## src/rtl/div32_seq_pkg.sv

```systemverilog
// rtl/div32_seq_pkg.sv - shared state encoding and default width for the sequential divider
package div32_seq_pkg;

    localparam int DIV_N = 32;

    localparam logic [1:0] IDLE = 2'd0;
    localparam logic [1:0] RUN  = 2'd1;
    localparam logic [1:0] DONE = 2'd2;

    typedef enum logic [1:0] {
        ST_IDLE = IDLE,
        ST_RUN  = RUN,
        ST_DONE = DONE
    } div_state_e;

endpackage

```

## src/rtl/sub32_gen.sv

```systemverilog
// rtl/sub32_gen.sv - parameterised combinational ripple subtractor (a - b, modulo 2^N)
module sub32_gen #(
    parameter int N = 32
) (
    input  logic [N-1:0] a_i,
    input  logic [N-1:0] b_i,
    output logic [N-1:0] diff_o
);

    assign diff_o = a_i - b_i;

endmodule

```

## src/rtl/div32_seq.sv

```systemverilog
// rtl/div32_seq.sv - unsigned restoring divider, one quotient bit per clock
module div32_seq
    import div32_seq_pkg::*;
#(
    parameter int N = DIV_N
) (
    input  logic         clk,
    input  logic         rst_n,
    input  logic         start,
    input  logic [N-1:0] dividend,
    input  logic [N-1:0] divisor,
    output logic         busy,
    output logic         done,
    output logic [N-1:0] quotient,
    output logic [N-1:0] remainder,
    output logic         div_by_zero
);

    localparam int CW = $clog2(N);

    div_state_e     state_q;
    logic [CW-1:0]  cnt_q;
    logic [N-1:0]   r_q;
    logic [N-1:0]   q_q;
    logic [N-1:0]   d_q;
    logic           busy_q;
    logic           done_q;
    logic [N-1:0]   quotient_q;
    logic [N-1:0]   remainder_q;
    logic           dbz_q;

    logic [N:0]     trial;
    logic [N:0]     diff;
    logic           qbit;
    logic [N-1:0]   r_d;
    logic [N-1:0]   q_d;

    assign trial = {r_q, q_q[N-1]};

    sub32_gen #(.N(N + 1)) u_sub (
        .a_i    (trial),
        .b_i    ({1'b0, d_q}),
        .diff_o (diff)
    );

    // A negative trial difference restores the partial remainder
    assign qbit = ~diff[N];
    assign r_d  = diff[N] ? trial[N-1:0] : diff[N-1:0];
    assign q_d  = {q_q[N-2:0], qbit};

    always_ff @(posedge clk or negedge rst_n) begin
        if (!rst_n) begin
            state_q     <= ST_IDLE;
            cnt_q       <= '0;
            r_q         <= '0;
            q_q         <= '0;
            d_q         <= '0;
            busy_q      <= 1'b0;
            done_q      <= 1'b0;
            quotient_q  <= '0;
            remainder_q <= '0;
            dbz_q       <= 1'b0;
        end else begin
            done_q <= 1'b0;
            case (state_q)
                ST_IDLE: begin
                    if (start) begin
                        d_q     <= divisor;
                        q_q     <= dividend;
                        r_q     <= '0;
                        cnt_q   <= CW'(N - 1);
                        dbz_q   <= 1'b0;
                        busy_q  <= 1'b1;
                        state_q <= ST_RUN;
                    end
                end
                ST_RUN: begin
                    r_q   <= r_d;
                    q_q   <= q_d;
                    cnt_q <= cnt_q - 1'b1;
                    if (cnt_q == '0) begin
                        quotient_q  <= q_d;
                        remainder_q <= r_d;
                        dbz_q       <= (d_q == '0);
                        done_q      <= 1'b1;
                        state_q     <= ST_DONE;
                    end
                end
                ST_DONE: begin
                    busy_q  <= 1'b0;
                    state_q <= ST_IDLE;
                end
                default: begin
                    busy_q  <= 1'b0;
                    state_q <= ST_IDLE;
                end
            endcase
        end
    end

    assign busy        = busy_q;
    assign done        = done_q;
    assign quotient    = quotient_q;
    assign remainder   = remainder_q;
    assign div_by_zero = dbz_q;

endmodule

```

## config.mk

```make
export PLATFORM = asap7
export DESIGN_NAME = div32_seq
export DESIGN_NICKNAME = d
export VERILOG_FILES = /design/src/rtl/div32_seq_pkg.sv /design/src/rtl/sub32_gen.sv /design/src/rtl/div32_seq.sv
export SDC_FILE = /design/constraint.sdc
export NUM_CORES = 1
export LEC_CHECK = 0
export ABC_AREA = 1
export BUFFER_PORTS_ARGS = -buffer_cell BUFx2_ASAP7_75t_R
export CORE_UTILIZATION = 50
export CORNER = TC
export DETAILED_ROUTE_END_ITERATION = 10
export GPL_TIMING_DRIVEN = 0
export HOLD_SLACK_MARGIN = 2.0
export PLACE_DENSITY = 0.81
export SETUP_SLACK_MARGIN = 30.0
export SYNTH_ARGS = -nofsm -noshare
export SYNTH_HDL_FRONTEND = slang
export SYNTH_SLANG_ARGS = --single-unit
```

## constraint.sdc

```tcl
# times in ps, capacitances in fF
create_clock -name clk -period 670 [get_ports clk]
set_clock_uncertainty 15 [all_clocks]
set_input_delay 33.5 -clock clk [delete_from_list [all_inputs] [get_ports clk]]
set_output_delay 33.5 -clock clk [all_outputs]
set_load 0.5 [all_outputs]
```

==> out/metrics.cfg, run 1 <==
[global_route]
gr-usage-all-layers_pct = 11.1
grt_pass1_vias = 12500
globalRoute.totalOverflow = 0
grt_start_max_net_pins = 60
wire_length_of_the_first_global_routing_pass_mm = 6.12

[synthesis]
syn_area_per_cell_um2 = 0.131
synth-seq-area-share_pct = 37.4
synth_xor_xnor_area_share_pct = 7.00
compound_gate_portion_of_the_synthesized_area_pct = 25.1
synthFlopType = DFFASRHQNx1_ASAP7_75t_R
post_synth_instance_area_um2 = 172
synth_cell_types = 33
synth_cells = 1320
synth_comb_area_leader = compound AO/OA/AOI/OAI gates
postSynthRegisterBits = 170
synth-adder-area-share_pct = 0.118
ys.warnings.count = 1
simple_gate_fraction_of_synth_area_pct = 22.6
synth_async_sr_flop_share_pct = 100

[final_layout]
fillers = 1704
areaGrowthSynthToFinish_pct = 26.2
final_net_count = 1936
antenna_cells_inserted = 0
final_area_um2 = 218
utilization_after_layout_pct = 64.0
layout-drive-gt1-share_pct = 31.8

[worst_setup_path]
crit_path_cell_trace = INVx1, NOR2x1, FAx1, INVx1, AOI21x1, OAI21x1, OAI21x1, AOI21x1, OAI21x1, NAND2x2, NAND2x2, BUFx12f, OAI21x1, AOI21x1
critical_path.reg2reg.endpoint = remainder[26]
dominant_delay_contributor_by_cell_family_on_the_critical_path = compound AO/OA/AOI/OAI gates
critical_path.most_common_cell = OAI21x1_ASAP7_75t_R
crit_path_cell_count = 14
cp-start-kind = register
rr_startpoint = q_q[31]
critPathRequiredTime_ps = 721
worst-r2r-setup-slack_ps = 152
crit_path_top_delay_cell = DFFASRHQNx1_ASAP7_75t_R
worst_setup_path_endpoint = remainder[26]
worstPathMaxFanout = 10
cp-startpoint = q_q[31]
crit_type = register to register
critical_path_buf_inv_count = 3
worst_endpoint_data_arrival_time_ps = 570
setup.worst_path.end_class = register
r2r.worst_path.cells = 14
critical_path.max_stage_delay_ps = 73

[flow_run]
max_cap_violations = 0

[clock_tree]
clk_root_buffer_cell = BUFx4_ASAP7_75t_R
cts.path.max_buffers = 2
clk-insertion-delay-late_ps = 93
cts.reportedPaths.clkPinSlew_ps = 22
cts.sinks = 170
cts_htree_levels = 4
cts_buffers = 17
cts_tree = done

[sta]
timing_worst_slew_pin_value_ps = 173
post-route-period-util_pct = 77.3
finalSetupViolations = 0
fin_setup_tns_ps = 0
final_slew_viol_count = 0
grt_setup_unrepaired = false
maxSlewHeadroom_pct = 45.9
layout_min_cycle_time_ps = 518
hold_violations = 0
achievable-frequency_mhz = 1930
postLayoutSetupSlackWorst_ps = 152

[die]
die_h_um = 20.6
core_um2 = 340
io_pins = 134
std_cell_rows = 68
start_util_pct = 50.7
chip_width_um = 20.6
die_area_um2 = 423

[run_status]
run_status = finished, final reports clean

[drt]
m2Wirelength_mm = 1.38
detail_route.iter0.violations = 240
dr_total_vias = 13200
drc_errors = 0
drt-vias-per-instance = 6.55
wl_m3_mm = 2.00
detailroute.wirelength.m4_um = 410
wirelength_mm = 3.88
drt-pass1-iter-count = 4
antenna_violating_nets_post_route = 0
average_routed_wire_per_standard_cell_um = 1.92

[placed_design]
place_hpwl_mm = 2.83
dpl-instance-area_um2 = 194
portBuffers = 133
place_ws_ps = 159
routabilityCongestion = 0.614

[min_path]
class_of_the_tightest_hold_or_removal_check = primary input to register

## layout make-up
type | count | area, um^2 | share of cell area (%)
Multi-Input combinational cell | 902 | 94.5 | 43.4
Tie cell | 170 | 7.44 | 3.42
Inverter | 179 | 7.87 | 3.62
Buffer | 68 | 5.61 | 2.58
Sequential cell | 170 | 64.4 | 29.6
Tap cell | 136 | 3.97 | 1.82
Timing Repair Buffer | 360 | 27.1 | 12.5
Clock inverter | 14 | 3.31 | 1.52
Clock buffer | 18 | 3.44 | 1.58
## cell usage in the layout (no fill, tap or decap), drive strengths merged
cell | Yosys | routed
AOI21 | 161 | 161
XOR2 | 51 | 51
NOR3 | 1 | 1
AOI22 | 1 | 1
NOR2 | 226 | 226
AND4 | 10 | 10
XNOR2 | 24 | 24
OAI21 | 120 | 120
OA211 | 5 | 5
OR2 | 3 | 3
OA21 | 2 | 2
DFFASRHQN | 170 | 170
TIEHI | 1 | 170
INV | 179 | 185
OR3 | 1 | 1
FA | 1 | 1
NAND2 | 128 | 128
BUF | 68 | 446
AO21 | 108 | 108
AND2 | 41 | 41
AND3 | 12 | 12
CKINVDC | 0 | 8
AO32 | 1 | 1
NAND3 | 6 | 6
## cell usage after synthesis (all sizes together), types with 2 or more instances
cell type  count  area, um^2
AND2          41        3.65
AND3          12        1.05
AND4          10        1.02
AO21         108        9.45
AOI21        161        18.8
BUF           68        5.61
DFFASRHQN    170        64.4
INV          179        7.87
NAND2        128        11.7
NAND3          6       0.962
NOR2         226        20.1
OA21           2       0.204
OA211          5       0.583
OAI21        120        14.0
OR2            3       0.262
XNOR2         24        3.88
XOR2          51        8.19
## registers in the layout, indices dropped and copies added (netlist names)
signal	count
d_q	32
q_q	32
quotient	32
r_q	32
remainder	32
cnt_q	5
state_q	2
busy	1
div_by_zero	1
done	1
## worst min-delay path by stage
stage | start | endpoint | slack, ps | cells past startpoint
after CTS | dividend[29] | q_q[29] | 4 | 5
after global routing | dividend[28] | q_q[28] | 3 | 5
after global placement | divisor[19] | d_q[19] | 43 | 2
final | dividend[28] | q_q[28] | 9 | 5
after floorplan | rst_n | busy | -3 | 0
after detailed placement | rst_n | remainder[25] | 36 | 1
## cells by family (layout without fill, tap and decap cells)
family / count (synthesis) / in the layout
buffers and inverters: 247 / 639
DFF: 170 / 170
other: 1 / 170
xor gates and xnor gates: 75 / 75
and+or+nand+nor: 428 / 428
AOI/OAI and AO/OA: 398 / 398
adders and majority gates: 1 / 1
## repair_timing
| item | in CTS | in global routing |
|---|---|---|
| setup buffers | 0 | 0 |
| hold buffers | 224 | 1 |
| endpoints found under the hold margin | 133 | 1 |
## stage by stage
stage          instances  hold WS [ps]
6_report            2017          9.21
5_1_grt             2017          3.38
4_1_cts             2016          3.77
3_5_place_dp        1760          36.0
3_3_place_gp        1758          43.2
2_1_floorplan       1489         -2.66
## metal layers
metal / up-vias / GRT usage [%] / part of all wire (%)
M7: - / 0 / 0
M3: 793 / 23.3 / 52
M1: 5089 / - / -
M6: 0 / 0 / 0
M2: 7225 / 25.2 / 35
M4: 100 / 3.31 / 11
M5: 0 / 2.42 / 2.4
## worst min-delay path: cells and delay by family
| kind | cells | cell delay, ps |
|---|---|---|
| compound gates | 2 | 48 |
| buf+inv | 3 | 50 |
Power of run 1 is not shown: default switching activity piles up to over one toggle a cycle in this logic, so the estimate is an artifact.
==> run 2, diff against run 1 <==
--- a/config.mk
+++ b/config.mk
@@ -12,7 +12,7 @@
 export DETAILED_ROUTE_END_ITERATION = 10
 export GPL_TIMING_DRIVEN = 0
 export HOLD_SLACK_MARGIN = 2.0
-export PLACE_DENSITY = 0.81
+export PLACE_DENSITY = 0.84
 export SETUP_SLACK_MARGIN = 30.0
 export SYNTH_ARGS = -nofsm -noshare
 export SYNTH_HDL_FRONTEND = slang
==> constraint.sdc (replaced) <==
# times in ps, capacitances in fF
create_clock -name clk -period 440 [get_ports clk]
set_clock_uncertainty 15 [all_clocks]
set_input_delay 22 -clock clk [delete_from_list [all_inputs] [get_ports clk]]
set_output_delay 22 -clock clk [all_outputs]
set_load 0.5 [all_outputs]
==> run 2 against run 1 <==
Compared with the run above: highest routed layer unchanged; utilization increased by 3.4 points; final cell count grew 6.1%; die area stayed put; first-iteration DRC count grew 0.42%; design area increased by 5.3%; sequential share of layout area decreased by 1.5 points; global-route usage grew 0.74 points; count of clock-buffer cells in the layout shrank 1.
==> out/metrics.cfg, run 2 (synthesized netlist as in run 1, its figures left out) <==
[clock_tree]
cts_htree_levels = 4  ; unchanged
clk-insertion-delay-late_ps = 91  ; -2 ps
cts.sinks = 170  ; unchanged
cts_tree = done
cts.reportedPaths.clkPinSlew_ps = 20  ; -2 ps
clk_root_buffer_cell = BUFx4_ASAP7_75t_R
cts.path.max_buffers = 2  ; unchanged
cts_buffers = 17  ; unchanged

[placed_design]
place_inst = 1760  ; unchanged
routabilityCongestion = 0.615  ; +0.11%
portBuffers = 133  ; unchanged
place_hpwl_mm = 2.87  ; +1.4%

[sta]
maxSlewHeadroom_pct = 57.3  ; +11 points
timing_worst_slew_pin_value_ps = 137  ; -36.4 ps
layout_min_cycle_time_ps = 411  ; -107 ps
post-route-period-util_pct = 93.4  ; +16 points
fin_worst_hold_slack_ps = 6.23  ; -2.98 ps
hold_violations = 0  ; unchanged
finalSetupViolations = 0  ; unchanged
grt_setup_unrepaired = true
achievable-frequency_mhz = 2430  ; +26%
final_slew_viol_count = 0  ; unchanged

[worst_setup_path]
critical_path.max_stage_delay_ps = 63  ; -10 ps
critPathRequiredTime_ps = 491  ; -231 ps
worst_setup_path_endpoint = r_q[27]
crit_type = register to register
worst-r2r-setup-slack_ps = 29  ; -123 ps
rr_startpoint = q_q[31]
worst_endpoint_data_arrival_time_ps = 462  ; -108 ps
crit_path_cell_count = 15  ; +1
worstPathMaxFanout = 5  ; -5
setup.worst_path.end_class = register
cp-startpoint = q_q[31]
critical_path.reg2reg.endpoint = r_q[27]
crit_path_top_delay_cell = DFFASRHQNx1_ASAP7_75t_R
crit_path_cell_trace = INVx1, NOR2x1, FAx1, INVx2, AOI21x1, OAI21x1, OAI21x1, AOI21x1, OAI21x1, NAND2x2, NAND2x2, BUFx6f, BUFx12f, OAI21x1, OAI21x1
critical_path_buf_inv_count = 4  ; +1
critical_path.most_common_cell = OAI21x1_ASAP7_75t_R
cp-start-kind = register
r2r.worst_path.cells = 15  ; +1
dominant_delay_contributor_by_cell_family_on_the_critical_path = compound AO/OA/AOI/OAI gates

[flow_run]
max_cap_violations = 0  ; unchanged

[drt]
drc_errors = 0  ; unchanged
wirelength_mm = 4.13  ; +6.4%
average_routed_wire_per_standard_cell_um = 1.93  ; +0.28%
antenna_violating_nets_post_route = 0  ; unchanged
dr_total_vias = 14100  ; +6.4%
drt-vias-per-instance = 6.57  ; +0.28%
drt-pass1-iter-count = 4  ; unchanged
detail_route.iter0.violations = 241  ; +0.42%

[global_route]
grt_pass1_vias = 13300  ; +6.3%
gr-usage-all-layers_pct = 11.9  ; +0.74 points
grt_start_max_net_pins = 62  ; +3.3%
globalRoute.totalOverflow = 0  ; unchanged
grt_most_used_layer = M2
grt.m2_usage_pct = 26.1  ; +0.89 points
grt_util_m3_pct = 26.0  ; +2.7 points
wire_length_of_the_first_global_routing_pass_mm = 6.54  ; +6.8%
grt_m4_use_pct = 3.18  ; -0.14 points

[run_status]
run_status = finished, final reports clean

[final_layout]
areaGrowthSynthToFinish_pct = 32.9
antenna_cells_inserted = 0  ; unchanged
layout_cells_excl_fill = 2140  ; +6.1%
layout-drive-gt1-share_pct = 36.4  ; +4.6 points
fillers = 1559  ; -8.5%
final_net_count = 2060  ; +6.4%
most_common_cell_after_layout_fill_and_taps_aside = BUFx2_ASAP7_75t_R
most-common-layout-cells = BUFx2_ASAP7_75t_R, NOR2x1_ASAP7_75t_R, INVx1_ASAP7_75t_R

[die]
std_cell_rows = 68  ; unchanged
core_um2 = 340  ; unchanged
chip_width_um = 20.6  ; unchanged
start_util_pct = 50.7  ; unchanged
io_pins = 134  ; unchanged
die_h_um = 20.6  ; unchanged
die_area_um2 = 423  ; unchanged

[min_path]
class_of_the_tightest_hold_or_removal_check = primary input to register
worstHoldPathCells = 6  ; +1

[run 2: changes by cell type in the layout (fill, tap and decap cells not counted), sizes merged]
cell	previous run	this run
INV	185	186
CKINVDC	8	7
BUF	446	569
[run 2: through the flow]
step / setup WS (ps) / instance area (um^2) / TNS (ps) / util [%]
CTS: 29.0 / 225 / 0 / 66.2
global placement: -66.1 / 194 / -2664 / 56.9
floorplan: -8.38 / 180 / -152 / -
global route: 18.2 / 229 / 0 / 67.4
finish: 28.9 / 229 / 0 / 67.4
detailed placement: -73.4 / 195 / -3094 / 57.2
[run 2: worst min-delay path by stage]
stage / from / end / slack, ps
floorplan: rst_n / busy / -14
global placement: divisor[29] / d_q[29] / 32
detailed placement: rst_n / d_q[16] / 25
CTS: divisor[16] / d_q[16] / 2
global route: divisor[28] / d_q[28] / 2
finish: divisor[3] / d_q[3] / 6
[run 2: routing by layer]
layer  share of wire [%]  routed length [um]
M2                    33                1360
M5                   2.1                  88
M3                    53                2190
M7                     0                   0
M4                    12                 495
M6                     0                   0
[run 2: timing repair]
action                     4_1_cts  5_1_grt
setup buffers                   45       39
pin swaps                       13       23
hold endpoints to repair       166        2
cloned                           2        0
hold buffers                   261        2
setup endpoints to repair       66       66
[run 2: cell type report]
type	count	area (um^2)	share of cell area, %
multi-input combinational	902	94.9	41.4
sequential	170	64.4	28.1
timing repair buffer	484	38.0	16.6
inverter	179	7.92	3.46
tie	170	7.44	3.25
buffer	68	5.95	2.60
tap	136	3.97	1.73
clock buffer	17	3.37	1.47
clock inverter	14	3.21	1.40
[run 2: tightest hold or removal path, stage by stage]
cell	delay, ps
BUFx2_ASAP7_75t_R	15
BUFx2_ASAP7_75t_R	17
BUFx2_ASAP7_75t_R	17
BUFx2_ASAP7_75t_R	17
AO21x1_ASAP7_75t_R	19
BUFx2_ASAP7_75t_R	17
Power of run 2 is left out for the same reason.
